`src/rtl/eth_csr_pkg.sv`:
```
// rtl/eth_csr_pkg.sv - shared constants and state type for the Ethernet CSR sequencer
package eth_csr_pkg;

  localparam int ETH_CMD_WR_BIT = 16;
  localparam int ETH_CMD_RD_BIT = 17;
  localparam int ETH_CSR_AW     = 16;
  localparam int ETH_CSR_DW     = 32;

  typedef enum logic [2:0] {
    ST_IDLE,
    ST_ISSUE,
    ST_CLEAR,
    ST_WAIT_RD,
    ST_RESP
  } t_eth_csr_state;

  function automatic int max_int(input int a, input int b);
    return (a > b) ? a : b;
  endfunction

endpackage

```
`src/rtl/eth_csr_sequencer_if.sv`:
```
// rtl/eth_csr_sequencer_if.sv - requester and CSR-crossing signal bundle
interface eth_csr_sequencer_if #(
  parameter int NUM_REQ = 2
);
  import eth_csr_pkg::*;

  logic [NUM_REQ-1:0]            req_valid;
  logic [NUM_REQ-1:0]            req_write;
  logic [NUM_REQ*ETH_CSR_AW-1:0] req_addr;
  logic [NUM_REQ*ETH_CSR_DW-1:0] req_wdata;
  logic [NUM_REQ-1:0]            req_ready;
  logic [NUM_REQ-1:0]            rsp_valid;
  logic [ETH_CSR_DW-1:0]         rsp_rdata;
  logic [31:0]                   ctrl_addr;
  logic [ETH_CSR_DW-1:0]         wr_data;
  logic [ETH_CSR_DW-1:0]         rd_data;
  logic                          busy;

  modport slave (
    input  req_valid, req_write, req_addr, req_wdata, rd_data,
    output req_ready, rsp_valid, rsp_rdata, ctrl_addr, wr_data, busy
  );

  modport master (
    output req_valid, req_write, req_addr, req_wdata, rd_data,
    input  req_ready, rsp_valid, rsp_rdata, ctrl_addr, wr_data, busy
  );

endinterface

```
`src/rtl/eth_csr_rr_arb.sv`:
```
// rtl/eth_csr_rr_arb.sv - combinational round-robin grant: first valid at or after ptr
module eth_csr_rr_arb #(
  parameter int NUM_REQ = 2,
  parameter int IDX_W   = 1
) (
  input  logic [NUM_REQ-1:0] valid,
  input  logic [IDX_W-1:0]   ptr,
  output logic [NUM_REQ-1:0] grant,
  output logic [IDX_W-1:0]   idx,
  output logic               any
);

  logic [IDX_W:0] pos;

  always_comb begin
    grant = '0;
    idx   = '0;
    any   = 1'b0;
    pos   = '0;
    for (int k = 0; k < NUM_REQ; k++) begin
      pos = {1'b0, ptr} + (IDX_W+1)'(k);
      if (pos >= (IDX_W+1)'(NUM_REQ)) begin
        pos = pos - (IDX_W+1)'(NUM_REQ);
      end
      if (!any && valid[pos[IDX_W-1:0]]) begin
        any                   = 1'b1;
        grant[pos[IDX_W-1:0]] = 1'b1;
        idx                   = pos[IDX_W-1:0];
      end
    end
  end

endmodule

```
`src/rtl/eth_csr_sequencer.sv`:
```
// rtl/eth_csr_sequencer.sv - serializes requester CSR accesses onto the strobed
// ctrl_addr/wr_data/rd_data triple that crosses into the HSSI management clock.
module eth_csr_sequencer
  import eth_csr_pkg::*;
#(
  parameter int NUM_REQ     = 2,
  parameter int HOLD_CYCLES = 16,
  parameter int RD_WAIT     = 16
) (
  input logic                clk,
  input logic                pck_cp2af_softReset_T1,
  eth_csr_sequencer_if.slave bus
);

  localparam int IDX_W = (NUM_REQ > 1) ? $clog2(NUM_REQ) : 1;
  localparam int CNT_W = $clog2(max_int(HOLD_CYCLES, RD_WAIT)) + 1;
  localparam logic [CNT_W-1:0] HOLD_LAST = CNT_W'(HOLD_CYCLES - 1);
  localparam logic [CNT_W-1:0] RD_LAST   = CNT_W'(RD_WAIT - 1);

  t_eth_csr_state        state;
  logic [CNT_W-1:0]      cnt;
  logic [IDX_W-1:0]      rr_ptr;
  logic [IDX_W-1:0]      g_idx;
  logic [IDX_W-1:0]      rr_next;
  logic [NUM_REQ-1:0]    g_onehot;
  logic                  cur_write;
  logic [ETH_CSR_AW-1:0] cur_addr;
  logic [ETH_CSR_DW-1:0] cur_wdata;
  logic [NUM_REQ-1:0]    arb_grant;
  logic [IDX_W-1:0]      arb_idx;
  logic                  arb_any;
  logic                  arbitrate;
  logic [ETH_CSR_AW-1:0] addr_arr  [NUM_REQ];
  logic [ETH_CSR_DW-1:0] wdata_arr [NUM_REQ];

  for (genvar i = 0; i < NUM_REQ; i++) begin : g_unpack
    assign addr_arr[i]  = bus.req_addr[i*ETH_CSR_AW +: ETH_CSR_AW];
    assign wdata_arr[i] = bus.req_wdata[i*ETH_CSR_DW +: ETH_CSR_DW];
  end

  eth_csr_rr_arb #(
    .NUM_REQ (NUM_REQ),
    .IDX_W   (IDX_W)
  ) u_arb (
    .valid (bus.req_valid),
    .ptr   (rr_ptr),
    .grant (arb_grant),
    .idx   (arb_idx),
    .any   (arb_any)
  );

  // Arbitrating during RESP lets the registered accept land in the IDLE cycle right after it.
  assign arbitrate = ((state == ST_IDLE) && (bus.req_ready == '0)) || (state == ST_RESP);
  assign rr_next   = (g_idx == IDX_W'(NUM_REQ - 1)) ? '0 : g_idx + 1'b1;
  assign g_onehot  = NUM_REQ'(1) << g_idx;

  always_ff @(posedge clk or posedge pck_cp2af_softReset_T1) begin
    if (pck_cp2af_softReset_T1) begin
      state         <= ST_IDLE;
      cnt           <= '0;
      rr_ptr        <= '0;
      g_idx         <= '0;
      cur_write     <= 1'b0;
      cur_addr      <= '0;
      cur_wdata     <= '0;
      bus.req_ready <= '0;
      bus.rsp_valid <= '0;
      bus.rsp_rdata <= '0;
      bus.ctrl_addr <= '0;
      bus.wr_data   <= '0;
      bus.busy      <= 1'b0;
    end else begin
      bus.req_ready <= '0;
      bus.rsp_valid <= '0;
      if (arbitrate && arb_any) begin
        bus.req_ready <= arb_grant;
        g_idx         <= arb_idx;
        cur_write     <= bus.req_write[arb_idx];
        cur_addr      <= addr_arr[arb_idx];
        cur_wdata     <= wdata_arr[arb_idx];
      end
      case (state)
        ST_IDLE: begin
          if (bus.req_ready != '0) begin
            state         <= ST_ISSUE;
            cnt           <= '0;
            bus.busy      <= 1'b1;
            bus.ctrl_addr <= {14'b0, ~cur_write, cur_write, cur_addr};
            bus.wr_data   <= cur_wdata;
          end
        end
        ST_ISSUE: begin
          if (cnt == HOLD_LAST) begin
            state <= ST_CLEAR;
            cnt   <= '0;
            bus.ctrl_addr[ETH_CMD_RD_BIT:ETH_CMD_WR_BIT] <= 2'b00;
          end else begin
            cnt <= cnt + 1'b1;
          end
        end
        ST_CLEAR: begin
          if (cnt == HOLD_LAST) begin
            cnt <= '0;
            if (cur_write) begin
              state         <= ST_RESP;
              bus.rsp_valid <= g_onehot;
              rr_ptr        <= rr_next;
            end else begin
              state <= ST_WAIT_RD;
            end
          end else begin
            cnt <= cnt + 1'b1;
          end
        end
        ST_WAIT_RD: begin
          if (cnt == RD_LAST) begin
            state         <= ST_RESP;
            cnt           <= '0;
            bus.rsp_rdata <= bus.rd_data;
            bus.rsp_valid <= g_onehot;
            rr_ptr        <= rr_next;
          end else begin
            cnt <= cnt + 1'b1;
          end
        end
        ST_RESP: begin
          state    <= ST_IDLE;
          cnt      <= '0;
          bus.busy <= 1'b0;
        end
        default: state <= ST_IDLE;
      endcase
    end
  end

endmodule

```
`src/flat_wrapper.sv`:
```
// flat-port wrapper written by rule: the top's interface ports become plain ports
module eth_csr_sequencer_flat import eth_csr_pkg::*;
#(
  parameter int NUM_REQ     = 2,
  parameter int HOLD_CYCLES = 16,
  parameter int RD_WAIT     = 16
)
  (clk, pck_cp2af_softReset_T1, bus_req_valid, bus_req_write, bus_req_addr, bus_req_wdata, bus_rd_data, bus_req_ready, bus_rsp_valid, bus_rsp_rdata, bus_ctrl_addr, bus_wr_data, bus_busy);
  eth_csr_sequencer_if #(.NUM_REQ(NUM_REQ)) bus_i ();
  input logic clk;
  input logic pck_cp2af_softReset_T1;
  input wire logic [$bits(bus_i.req_valid)-1:0] bus_req_valid;
  input wire logic [$bits(bus_i.req_write)-1:0] bus_req_write;
  input wire logic [$bits(bus_i.req_addr)-1:0] bus_req_addr;
  input wire logic [$bits(bus_i.req_wdata)-1:0] bus_req_wdata;
  input wire logic [$bits(bus_i.rd_data)-1:0] bus_rd_data;
  output wire logic [$bits(bus_i.req_ready)-1:0] bus_req_ready;
  output wire logic [$bits(bus_i.rsp_valid)-1:0] bus_rsp_valid;
  output wire logic [$bits(bus_i.rsp_rdata)-1:0] bus_rsp_rdata;
  output wire logic [$bits(bus_i.ctrl_addr)-1:0] bus_ctrl_addr;
  output wire logic [$bits(bus_i.wr_data)-1:0] bus_wr_data;
  output wire logic [$bits(bus_i.busy)-1:0] bus_busy;
  assign bus_i.req_valid = bus_req_valid;
  assign bus_i.req_write = bus_req_write;
  assign bus_i.req_addr = bus_req_addr;
  assign bus_i.req_wdata = bus_req_wdata;
  assign bus_i.rd_data = bus_rd_data;
  assign bus_req_ready = bus_i.req_ready;
  assign bus_rsp_valid = bus_i.rsp_valid;
  assign bus_rsp_rdata = bus_i.rsp_rdata;
  assign bus_ctrl_addr = bus_i.ctrl_addr;
  assign bus_wr_data = bus_i.wr_data;
  assign bus_busy = bus_i.busy;
  eth_csr_sequencer #(.NUM_REQ(NUM_REQ), .HOLD_CYCLES(HOLD_CYCLES), .RD_WAIT(RD_WAIT)) u_core (.clk(clk), .pck_cp2af_softReset_T1(pck_cp2af_softReset_T1), .bus(bus_i));
endmodule
```
`config.mk`:
```
export PLATFORM = asap7
export DESIGN_NAME = eth_csr_sequencer_flat
export DESIGN_NICKNAME = d
export VERILOG_FILES = /design/src/rtl/eth_csr_pkg.sv /design/src/rtl/eth_csr_sequencer_if.sv /design/src/rtl/eth_csr_rr_arb.sv /design/src/rtl/eth_csr_sequencer.sv /design/src/flat_wrapper.sv
export SDC_FILE = /design/constraint.sdc
export NUM_CORES = 1
export LEC_CHECK = 0
export BUFFER_PORTS_ARGS = -buffer_cell BUFx2_ASAP7_75t_R
export CAP_MARGIN = 40
export CORE_MARGIN = 0.5
export CORE_UTILIZATION = 35
export CORNER = BC
export DETAILED_ROUTE_END_ITERATION = 16
export GPL_TIMING_DRIVEN = 0
export SLEW_MARGIN = 15
export SYNTH_ARGS = -nofsm -noshare
export SYNTH_HDL_FRONTEND = slang
export SYNTH_HIERARCHICAL = 1
export SYNTH_MINIMUM_KEEP_SIZE = 0
export SYNTH_SLANG_ARGS = --single-unit
```
`constraint.sdc`:
```
# times in ps, capacitances in fF
create_clock -name clk -period 315 [get_ports clk]
set_clock_uncertainty 10 [all_clocks]
set_input_delay 0 -clock clk [delete_from_list [all_inputs] [get_ports clk]]
set_output_delay 0 -clock clk [all_outputs]
set_load 5 [all_outputs]
```
==> After elaboration in Yosys (flattened, before gate mapping) <==
Index checks and enable logic that the tools add are counted.
{ "op_classes": {"order_cmp": 8, "addsub": 5, "reduce_logical": 22, "mux": 48, "bitwise": 3, "n_eq_ne": 10, "shifts": 1} }
{ "op_table": {"columns": ["op", "n"], "rows": [
  ["two-way mux 32 bit", 3],
  ["two-way mux 16 bit", 3],
  ["two-way mux 1 bit", 19],
  ["two-way mux 18 bit", 1],
  ["two-way mux 3 bit", 5],
  ["one-hot mux 5 bit (3 select lines)", 1],
  ["two-way mux 2 bit", 7],
  ["one-hot mux 3 bit (4 select lines)", 1],
  ["two-way mux 5 bit", 2],
  ["inequality test 2 x 1 -> 1 bit (second input constant)", 4],
  ["one-hot mux 2 bit (2 select lines)", 2],
  ["AND reduction 2 bit", 4],
  ["AND reduction 4 bit", 2],
  ["nonzero test 2 bit", 4],
  ["== test 3 x 2 -> 1 bit (second input constant)", 2],
  ["< comparator 1 x 2 -> 1 bit (second input constant)", 3],
  ["adder 5 x 1 -> 5 bit (second input constant)", 1],
  ["== test 5 x 4 -> 1 bit (second input constant)", 1],
  ["logical AND 1 bit", 5],
  ["greater-or-equal comparator 2 bit (second input constant)", 2],
  ["one-hot mux 1 bit (2 select lines)", 2],
  ["== test 3 x 1 -> 1 bit (second input constant)", 1],
  ["== test 3 bit (second input constant)", 1],
  ["zero test 3 bit", 1],
  ["other kinds (17)", 20]
]} }
{ "word_totals": {"input_bits": 134, "word_cells": 111, "out_inout_bits": 101, "ff_bits": 146} }

==> Depth between registers and ports, before layout <==
Gate-level depths: netlist of run 1.
{ "logic_depth": {"depth_word": 12, "mapped_depth": 7, "mapped_depth_nobuf": 6} }

==> By module <==
The synthesis of run 1 kept the hierarchy.
{ "by_module_without_submodules": {"columns": ["module", "seq_area_each_um2", "instances", "area_per_inst_um2", "cells_per_inst"], "rows": [
  ["eth_csr_sequencer", 55.346, 1, 103.051, 714],
  ["eth_csr_rr_arb", 0.000, 1, 0.467, 5]
]} }

==> Worst setup path before layout of run 1 <==
Ideal clock, no wire load.
{ "synth_timing": {"kind": "register to register", "from": "reg u_core.cnt[0]", "to": "reg, netlist name u_core/bus.rsp_rdata[10]", "arrival_ps": 180.5, "n_path_buf": 2, "setup_ps": 14.6, "slack_ps": 109.9, "required_ps": 290.4, "synth_period_minus_slack_ps": 205.1, "path_stages_with_launch": 7, "path_cell_list": "DFFASRHQNx1 > OR4x1 > OR5x1 > BUFx6f > BUFx12f > NAND2x1 > OA21x2"} }
{ "synth_between": {"elab_chain_len": 2} }
{ "synth_rtl": {"columns": ["element", "line", "source"], "rows": [
  ["from (decl)", "eth_csr_sequencer.sv:21", "logic [CNT_W-1:0] cnt;"],
  ["from (signal assigned)", "eth_csr_sequencer.sv:98", "cnt <= cnt + 1'b1;"],
  ["from (signal assigned)", "eth_csr_sequencer.sv:112", "cnt <= cnt + 1'b1;"],
  ["from (signal assigned)", "eth_csr_sequencer.sv:123", "cnt <= cnt + 1'b1;"],
  ["== test 5 x 4 -> 1 bit", "eth_csr_sequencer.sv:116", "if (cnt == RD_LAST) begin"],
  ["AND reduction 2 bit (no source line)", null, null]
]} }
No other way between the ends.
A chain may end at the register's enable or synchronous reset.

==> Worst setup path in the final report of run 1 <==
{ "layout_timing": {"from": "reg u_core.rr_ptr", "to": "reg u_core.cur_wdata[7]"} }
{ "layout_between": {"elab_chain_len": 12, "word_cells_on_any_way": 22, "cone_classes": "3 x add/sub; 2 x order compare; 13 x mux; 1 x bitwise; 3 x reduce/logical"} }
{ "layout_rtl": {"columns": ["element", "line", "source"], "rows": [
  ["from (decl)", "eth_csr_sequencer.sv:22", "logic [IDX_W-1:0] rr_ptr;"],
  ["from (signal assigned)", "eth_csr_sequencer.sv:107", "rr_ptr <= rr_next;"],
  ["from (signal assigned)", "eth_csr_sequencer.sv:121", "rr_ptr <= rr_next;"],
  ["greater-or-equal comparator 1 x 2 -> 1 bit or subtractor 1 bit (tied branches)", "eth_csr_rr_arb.sv:22, eth_csr_rr_arb.sv:23", null],
  ["two-way mux 1 bit", "eth_csr_rr_arb.sv:22", "if (pos >= (IDX_W+1)'(NUM_REQ)) begin"],
  ["two-way mux 1 bit (not written as such) (2 in series)", "eth_csr_rr_arb.sv:25", "if (!any && valid[pos[IDX_W-1:0]]) begin"],
  ["two-way mux 1 bit", "eth_csr_rr_arb.sv:25", null],
  ["zero test 1 bit", "eth_csr_rr_arb.sv:25", null],
  ["logical AND 1 bit", "eth_csr_rr_arb.sv:25", null],
  ["two-way mux 1 bit *", "eth_csr_rr_arb.sv:25", null],
  ["named net u_core.arb_idx", "eth_csr_sequencer.sv:30", "logic [IDX_W-1:0] arb_idx;"],
  ["inverter 1 -> 2 bit (not written as such) *", "eth_csr_sequencer.sv:80", "cur_wdata <= wdata_arr[arb_idx];"],
  ["two-way mux 32 bit (not written as such) * (3 in series)", "eth_csr_sequencer.sv:80", null],
  ["to (signal assigned)", "eth_csr_sequencer.sv:80", null],
  ["to (decl)", "eth_csr_sequencer.sv:28", "logic [ETH_CSR_DW-1:0] cur_wdata;"]
]} }
The timed path passes the listed nets; every way through them passes the cells marked *. The select of a mux whose other input is x is not followed.

==> impl_metrics.toml, run 1 <==
[logic_synthesis]
synthXorXnorAreaFrac = 0
synthTopCellsByArea = "DFFASRHQNx1, OA21x2, NAND2x1, AND2x2, AO21x1"
yosys.area.top_type_share = 0.535
ys_types = 28
synthTopCellsByCount = "DFFASRHQNx1, OA21x2, NAND2x1, INVx1, AND2x2"
synth_ff_type = "DFFASRHQNx1"
synth_area_leader_cell = "DFFASRHQNx1"
yosys.area_share.simple = 0.180
synth_warnings = 34
synth_comb_area_leader = "compound AO/OA/AOI/OAI gates"
synthCells = 719
synth_area_um2 = 104
async_reset_ff_frac = 1.00
synth-seq-cells = 146
synth-adder-area-share = 0
synth_most_common_cell = "DFFASRHQNx1"
yosysSeqAreaShare = 0.535
synth_compound_area_frac = 0.193
synth_area_per_cell_um2 = 0.144

[run_status]
status = "finished, final reports clean"

[global_route]
grt_use_m2 = 0.208
grt_util_m4 = 0.0353
grt_max_degree = 49
busiest_layer = "M2"
grt_pass1_wl_um = 3870
m3_usage = 0.185
grt_usage = 0.0924
grt_pass1_vias = 8329
gr-total-overflow = 0

[finish]
layoutNonFillerInstCount = 1760
fin_nets = 1756
diodes = 0
drive_above_1_share = 0.621
syn_to_final_growth_pct = 66.8

[clock_tree]
cts_tree = "done"
cts_resized = 0
cts_buffers = 17
worstSkewPairLatency_ps = 64
clkSlewWorstSetupHoldPaths_ps = 14
cts_root_buf = "BUFx4"
cts_sinks = 146
htreeDepth = 4
cts_setup_buffers = 0
clk_path_buf_depth = 2
cts_hold_buf = 253

[place]
portBuffers = 220
place_inst = 1226
place_hpwl_um = 1680
globalplace.congestion = 0.536
place_ws_ps = 88.0

[sta]
fmax_mhz = 3840
slew_headroom = 0.684
final.min_clock_period_ps = 261
period_share = 0.827
finalSetupViolations = 0
hold_viol = 0
whs_ps = 1.26
worst_slew_pin_slew_ps = 101
drv_slew = 0
rsz0062_at_grt = "false"
worst_slack_ps = 54.4

[floorplanning]
start_util = 0.356
fp.dieW_um = 18.2
row_count = 63
dieArea_um2 = 331
io_pins = 235
core-area_um2 = 291
die_h_um = 18.2

[critical_path]
crit_required_ps = 353
critPathLaunchType = "flop"
path_common_cell = "BUFx2"
r2r_slack_ps = 54
arrival_ps = 298
crit_type = "flop to flop"
path_buf_inv = 7
cp_cell_sequence = "INVx1, OA21x2, INVx1, BUFx2, BUFx2, AO21x1, BUFx2, BUFx2, OA21x2, BUFx2"
worstPathMaxFanout = 10
cpLargestDelayFamily = "buffers and inverters"
end_kind = "flop"
cpMaxStageDelayCell = "DFFASRHQNx1"
critPathMaxStageDelay_ps = 45

[power]
p_int_mw = 2.66
pwr-share-comb = 0.511
p_sw_frac = 0.367
p_sw_mw = 1.54
finalPower_mw = 4.21
clock_power_share = 0.157
p_leak_nw = 92.7
power_density_mw_per_mm2 = 24400
vdd_ir_drop_max_mv = 6.91
seqPwrFrac = 0.332

[detailed_routing]
drtIter0Drc = 186
dr.pass1.iters = 4
avgRoutedWirePerCell_um = 1.67
vias_per_cell = 5.76
drc = 0
drt_wl_total_um = 2940
drtAntennaViolNets = 0
num_vias = 10100

[hold_path]
hold_path.class = "primary input to flop"

[job]
maxCapViolCount = 0
per-stage QoR:
step | TNS, ps | util | area (um^2)
final | 0 | 0.593 | 173
after global routing | 0 | 0.593 | 173
after CTS | 0 | 0.530 | 154
after detailed placement | 0 | 0.450 | 131
after global placement | -8140 | 0.447 | 130
after floorplan | 0 | - | 110
final timing paths:
path	startpoint	endpoint	cells past startpoint
hold / removal	bus_req_wdata[26]	u_core/cur_wdata[26]	7
setup reg to reg	u_core/rr_ptr	u_core/cur_wdata[7]	10
min in group asynchronous	pck_cp2af_softReset_T1	u_core/bus.rsp_rdata[12]	7
setup / recovery	u_core/rr_ptr	u_core/cur_wdata[7]	10
hold reg to reg	u_core/rr_ptr	u_core/rr_ptr	1
max in group asynchronous	pck_cp2af_softReset_T1	u_core/cur_addr[9]	9
kinds of logic (layout without fill, tap and decap cells):
family,count (synthesis),count (layout)
simple gates,210,210
other cells,2,160
compound gates,201,201
flops,146,146
buf+inv,160,917
power by group through the flow:
| stage | logic, mW | clock network [mW] | registers, mW |
|---|---|---|---|
| 3_3_place_gp | 1.73 | 0 | 1.42 |
| 3_5_place_dp | 1.74 | 0 | 1.41 |
| 4_1_cts | 2.01 | 0.670 | 1.39 |
| 2_1_floorplan | 1.36 | 0 | 1.40 |
| 5_1_grt | 2.24 | 0.692 | 1.41 |
| 6_report | 2.15 | 0.661 | 1.40 |
layout by cell type, fill, tap and decap left out, types with 3 or more instances in the layout:
| cell | instances |
|---|---|
| BUFx2 | 766 |
| TIELOx1 | 14 |
| OA21x2 | 136 |
| BUFx12f | 3 |
| BUFx3 | 10 |
| INVx4 | 4 |
| OA211x2 | 3 |
| AND2x2 | 57 |
| DFFASRHQNx1 | 146 |
| NAND2x1 | 134 |
| AO21x1 | 55 |
| BUFx16f | 3 |
| INVx3 | 5 |
| INVx1 | 101 |
| INVx5 | 3 |
| BUFx10 | 16 |
| TIEHIx1 | 146 |
| OR3x1 | 3 |
| AND3x1 | 5 |
state kept, by name, indices dropped and copies added (netlist names):
register and count:
u_core/bus.rsp_valid 2, u_core/bus.rsp_rdata 32, u_core/cnt 5, u_core/cur_addr 16
u_core/cur_wdata 32, u_core/bus.ctrl_addr 18, u_core/g_idx 1, u_core/rr_ptr 1
u_core/bus.busy 1, u_core/state 3, u_core/bus.wr_data 32, u_core/bus.req_ready 2
u_core/cur_write 1
metal layers:
| layer | share of wire | routed length, um | vias up |
|---|---|---|---|
| M7 | 0 | 0 | - |
| M6 | 0 | 0 | 0 |
| M2 | 0.35 | 1040 | 5402 |
| M1 | - | - | 3881 |
| M4 | 0.11 | 316 | 137 |
| M5 | 0.033 | 98 | 0 |
| M3 | 0.51 | 1490 | 723 |
layout make-up:
cell class              instances  area (um^2)
plain buffers                  57         4.99
tie cells                     160         7.00
clock inverters                11        0.948
clock buffers                  20         3.91
well taps                     126         3.67
inverters                     103         4.55
repair buffers                726         53.7
flip-flops and latches        146         55.3
fillers                      1444          119
multi-input cells             411         38.6
worst register-to-register path, stage delays in order (launching register included):
cell and delay, ps:
DFFASRHQNx1 45, INVx1 12, OA21x2 27, INVx1 25, BUFx2 29, BUFx2 31
AO21x1 17, BUFx2 12, BUFx2 12, OA21x2 14, BUFx2 12
Note: power is estimated with default switching activity, not from simulation.
==> run 2, diff against run 1 <==
clock period = 230 ps   (was 315 ps; I/O delays follow)
==> impl_metrics.toml, run 2 (same netlist as run 1, synthesis figures left out) <==
[clock_tree]
cts_setup_buffers = 0
clkSlewWorstSetupHoldPaths_ps = 15
cts_tree = "done"
worstSkewPairLatency_ps = 62
cts_buffers = 17
cts_root_buf = "BUFx4"
cts_sinks = 146
htreeDepth = 4
clk_path_buf_depth = 2

[detailed_routing]
drtIter0Drc = 161
drt_wl_total_um = 2970
num_vias = 10100
avgRoutedWirePerCell_um = 1.68
drc = 0
dr.pass1.iters = 4
vias_per_cell = 5.72
drtAntennaViolNets = 0

[global_route]
grt_usage = 0.0904
grt_pass1_vias = 8125
grt_max_degree = 57
gr-total-overflow = 0
grt_pass1_wl_um = 3790

[power]
p_leak_nw = 92.9
power_density_mw_per_mm2 = 32600
vdd_ir_drop_max_mv = 8.50
finalPower_mw = 5.68

[critical_path]
arrival_ps = 263
timing.rr.start = "u_core/cnt[0]"
worstRegToRegCells = 6
worstPathMaxFanout = 10
r2r_slack_ps = 3
cpLargestDelayFamily = "simple AND/OR/NAND/NOR gates"
cpMaxStageDelayCell = "DFFASRHQNx1"
rr_endpoint = "u_core/bus.rsp_rdata[15]"
cp_cell_sequence = "OR4x1, OR5x1, BUFx6f, BUFx12f, NAND2x1, OA21x2"
path_buf_inv = 2
end_kind = "flop"
crit_required_ps = 266
crit_type = "flop to flop"
critPathLaunchType = "flop"
critPathMaxStageDelay_ps = 53

[sta]
period_share = 0.987
whs_ps = 0.857
timing.setup.tns_ps = 0
drv_slew = 0
fmax_mhz = 4400
worst_slew_pin_slew_ps = 158
hold_viol = 0
slew_headroom = 0.505
final.min_clock_period_ps = 227
finalSetupViolations = 0
worst_slack_ps = 2.93

[floorplanning]
core-area_um2 = 291
dieArea_um2 = 331
die_h_um = 18.2
fp.dieW_um = 18.2
row_count = 63
start_util = 0.356
io_pins = 235

[finish]
design_area_um2 = 174
layoutNonFillerInstCount = 1769
final_common_cell = "BUFx2"
fillers = 1412
fin_util = 0.598
final_cell_mix = "BUFx2, DFFASRHQNx1, TIEHIx1, OA21x2, NAND2x1"
syn_to_final_growth_pct = 68.3
fin_nets = 1764
top_regs = "u_core/bus.rsp_rdata (32), u_core/bus.wr_data (32), u_core/cur_wdata (32)"
drive_above_1_share = 0.624
diodes = 0

[place]
dpl_cell_area_um2 = 131
place_hpwl_um = 1650
place_ws_ps = 1.19
place_inst = 1225
globalplace.congestion = 0.527
portBuffers = 220

[hold_path]
min_path_cells = 7
hold_path.class = "primary input to flop"
hp-start = "bus_req_wdata[55]"
worstHoldEndpoint = "u_core/cur_wdata[23]"

[job]
maxCapViolCount = 0

[run_status]
status = "finished, final reports clean"
==> run 2: cell count changes in the layout (fill, tap and decap cells not counted) <==
cell          before  now
CKINVDCx5p33       0    2
CKINVDCx6p67       0    1
INVx4              4    1
INVx3              5    1
INVx2              1    2
BUFx16f            3    2
BUFx3             10   11
INVx1            101  100
BUFx8              0    3
BUFx2            766  773
INVx5              3    6
==> run 2: area by class of cell <==
| class | count | area (um^2) | share of cell area |
|---|---|---|---|
| sequential | 146 | 55.3 | 0.318 |
| timing repair buffer | 734 | 54.0 | 0.310 |
| clock buffer | 22 | 4.36 | 0.0250 |
| tie | 160 | 7.00 | 0.0402 |
| buffer | 57 | 5.00 | 0.0287 |
| tap | 126 | 3.67 | 0.0211 |
| clock inverter | 10 | 1.68 | 0.00962 |
| inverter | 103 | 4.58 | 0.0263 |
| multi-input combinational | 411 | 38.6 | 0.221 |
==> run 2: what timing repair did <==
item | CTS | global route
hold buffers | 254 | 258
setup endpoints to repair | 7 | 9
hold endpoints to repair | 183 | 80
gates resized for setup | 1 | 1
==> run 2: where the power goes <==
group	switching [mW]	internal, mW	total [mW]	leakage (nW)
Sequential	0.294	1.62	1.91	16.9
Combinational	1.38	1.41	2.78	71.0
Clock	0.427	0.561	0.988	4.96
Total	2.10	3.58	5.68	92.9
==> run 2: worst register-to-register path, delay by kind of cell (launching register included) <==
kind | cells | stage delay, ps
flip-flops | 1 | 53
AND/OR/NAND/NOR | 3 | 91
buffers and inverters | 2 | 40
AO/OA/AOI/OAI | 1 | 18
==> run 2: worst max path at each step <==
stage / startpoint / to / slack (ps) / cells after the start
after floorplan: u_core/cnt[0] / u_core/bus.rsp_rdata[10] / 25 / 6
after global placement: u_core/rr_ptr / u_core/cur_wdata[0] / 2 / 7
after detailed placement: u_core/rr_ptr / u_core/cur_wdata[1] / 1 / 7
after CTS: u_core/rr_ptr / u_core/cur_wdata[1] / 4 / 7
after global routing: u_core/cnt[0] / u_core/bus.rsp_rdata[15] / -0.4 / 6
final: u_core/cnt[0] / u_core/bus.rsp_rdata[15] / 3 / 6
==> run 2: routing by layer <==
layer / routed length (um) / GRT usage / vias up
M3: 1480 / 0.181 / 708
M6: 0 / 0 / 0
M2: 1090 / 0.211 / 5365
M4: 302 / 0.0269 / 148
M7: 0 / 0 / -
M1: - / - / 3898
M5: 93 / 0.0255 / 0
==> run 3, diff against run 2 <==
ABC_AREA = 1   (was default)
==> impl_metrics.toml, run 3 <==
[run_status]
violations = "negative hold slack"
status = "finished, violations left"

[logic_synthesis]
synthTopCellsByArea = "DFFASRHQNx1, AO21x1, NOR2x1, NAND2x1, INVx1"
yosysSeqAreaShare = 0.508
synthTopCellsByCount = "AO21x1, INVx1, DFFASRHQNx1, NOR2x1, NAND2x1"
synthCells = 809
synth_ff_type = "DFFASRHQNx1"
ys_types = 25
synth_warnings = 34
synth_area_um2 = 109
async_reset_ff_frac = 1.00
yosys.area.top_type_share = 0.508
synth-seq-cells = 146
synth_area_per_cell_um2 = 0.135
synth_most_common_cell = "AO21x1"
synth_area_leader_cell = "DFFASRHQNx1"

[detailed_routing]
drc = 0
dr_wl_m4_um = 326
drtIter0Drc = 131
wl_m2_um = 1090
drtAntennaViolNets = 0
drt_wl_total_um = 3330
vias_per_cell = 5.59
wl_m3_um = 1730
num_vias = 10900
avgRoutedWirePerCell_um = 1.71
dr.pass1.iters = 4

[power]
power_density_mw_per_mm2 = 29300
finalPower_mw = 5.46
vdd_ir_drop_max_mv = 7.32
p_leak_nw = 97.6

[sta]
final.min_clock_period_ps = 220
finalSetupViolations = 0
slew_headroom = 0.565
hold_viol = 16
fmax_mhz = 4550
whs_ps = -10.9
timing.setup.tns_ps = 0
rsz0062_at_grt = "false"
worst_slew_pin_slew_ps = 139
drv_slew = 0
period_share = 0.956

[clock_tree]
worstSkewPairLatency_ps = 65
cts_root_buf = "BUFx4"
cts_sinks = 146
cts_buffers = 17
htreeDepth = 4
clk_path_buf_depth = 2
cts_tree = "done"
clkSlewWorstSetupHoldPaths_ps = 16

[finish]
regArea_um2 = 55.3
fin_util = 0.605
syn_to_final_growth_pct = 71.3
drive_above_1_share = 0.541
diodes = 0
fillers = 1445
fin_nets = 1939
layoutNonFillerInstCount = 1948
final_cell_mix = "BUFx2, AO21x1, INVx1, DFFASRHQNx1, TIEHIx1"
top_regs = "u_core/bus.rsp_rdata (32), u_core/bus.wr_data (32), u_core/cur_wdata (32)"
multi_input_area_um2 = 42.0
final_common_cell = "BUFx2"
design_area_um2 = 186

[job]
maxCapViolCount = 0

[critical_path]
crit_required_ps = 267
cpLargestDelayFamily = "buffers and inverters"
path_buf_inv = 5
cp_cell_sequence = "INVx1, INVx1, AOI21x1, BUFx3, BUFx2, AND2x2, BUFx2, AO21x1, AO21x1"
critPathLaunchType = "flop"
crit_type = "flop to flop"
critPathMaxStageDelay_ps = 40
worstPathMaxFanout = 10
arrival_ps = 257
end_kind = "flop"
cpMaxStageDelayCell = "DFFASRHQNx1"

[global_route]
gr-total-overflow = 0
grt_usage = 0.0928
grt_max_degree = 60
grt_pass1_vias = 8578
grt_pass1_wl_um = 4090

[floorplanning]
dieArea_um2 = 347
io_pins = 235
start_util = 0.353
fp.dieW_um = 18.6
row_count = 65
core-area_um2 = 308
die_h_um = 18.6

[place]
globalplace.congestion = 0.555
place_hpwl_um = 1690
dpl_cell_area_um2 = 136
place_inst = 1319
portBuffers = 220

[hold_path]
hold_path.class = "primary input to flop"
==> run 3: changes by cell type in the layout (fill, tap and decap cells not counted), moves of 4 or more <==
| cell | previous run | this run |
|---|---|---|
| NAND2x1 | 134 | 103 |
| NOR2x1 | 2 | 108 |
| BUFx2 | 773 | 852 |
| OA21x2 | 136 | 4 |
| NAND2x2 | 0 | 11 |
| AO21x1 | 55 | 148 |
| INVx1 | 100 | 146 |
| AOI21x1 | 2 | 6 |
| OAI21x1 | 1 | 8 |
| NOR2x2 | 0 | 5 |
| BUFx6f | 1 | 10 |
==> run 3: path summary, 6_finish.rpt <==
check | slack [ps] | cells after the start | to | from
min reg2reg | 31 | 1 | u_core/cnt[3] | u_core/cnt[3]
min | -11 | 6 | u_core/cur_addr[5] | bus_req_addr[21]
max | 10 | 9 | u_core/cur_wdata[29] | u_core/rr_ptr
max in group asynchronous | 129 | 9 | u_core/bus.wr_data[19] | pck_cp2af_softReset_T1
max reg2reg | 10 | 9 | u_core/cur_wdata[29] | u_core/rr_ptr
min in group asynchronous | 12 | 8 | u_core/bus.rsp_rdata[19] | pck_cp2af_softReset_T1
==> run 3: kinds of logic after synthesis <==
logic type / count (synthesis) / synth area share
other: 2 / 0.000804
buffers and inverters: 204 / 0.104
AND/OR/NAND/NOR: 290 / 0.247
flip-flops: 146 / 0.508
AO/OA/AOI/OAI: 167 / 0.139
==> run 3: worst register-to-register path: cells and delay by family, from the launching register on <==
kind / cells / stage delay (ps)
compound gates: 3 / 44
buf+inv: 5 / 93
flops: 1 / 40
simple gates: 1 / 18
==> run 3: through the flow <==
stage / hold WS (ps) / setup slack (ps)
finish: -10.9 / 10.2
global route: -14.3 / 1.13
detailed placement: 4.83 / -14.2
CTS: -39.0 / 5.04
global placement: 4.47 / -16.0
floorplan: -9.60 / 37.1
==> run 3: metal layers <==
metal  share of wire  up-vias  global-route usage
M2              0.33     5654               0.213
M3              0.52      795               0.191
M5             0.053        0              0.0251
M4             0.098      200              0.0246
M7                 0        -                   0
M1                 -     4241                   -
M6                 0        0                   0
==> run 3: final cells by class <==
| type | instances | area share |
|---|---|---|
| multi-input combinational | 457 | 0.225 |
| tap | 130 | 0.0203 |
| clock inverter | 14 | 0.0163 |
| tie | 160 | 0.0375 |
| clock buffer | 18 | 0.0193 |
| buffer | 53 | 0.0252 |
| inverter | 151 | 0.0362 |
| timing repair buffer | 819 | 0.323 |
| sequential | 146 | 0.297 |
==> run 3: repair_timing <==
| item | 4_1_cts | 5_1_grt |
|---|---|---|
| hold endpoints to repair | 183 | 76 |
| hold buffers | 271 | 325 |
| setup endpoints to repair | 10 | 6 |
| pin swaps | 1 | 0 |
| setup buffers | 1 | 0 |
| resized for setup | 1 | 1 |
==> run 3: power breakdown <==
| part | switching, mW | internal (mW) | total (mW) |
|---|---|---|---|
| Clock | 0.469 | 0.494 | 0.963 |
| Combinational | 1.51 | 1.17 | 2.68 |
| Sequential | 0.280 | 1.54 | 1.82 |
| Total | 2.26 | 3.20 | 5.46 |
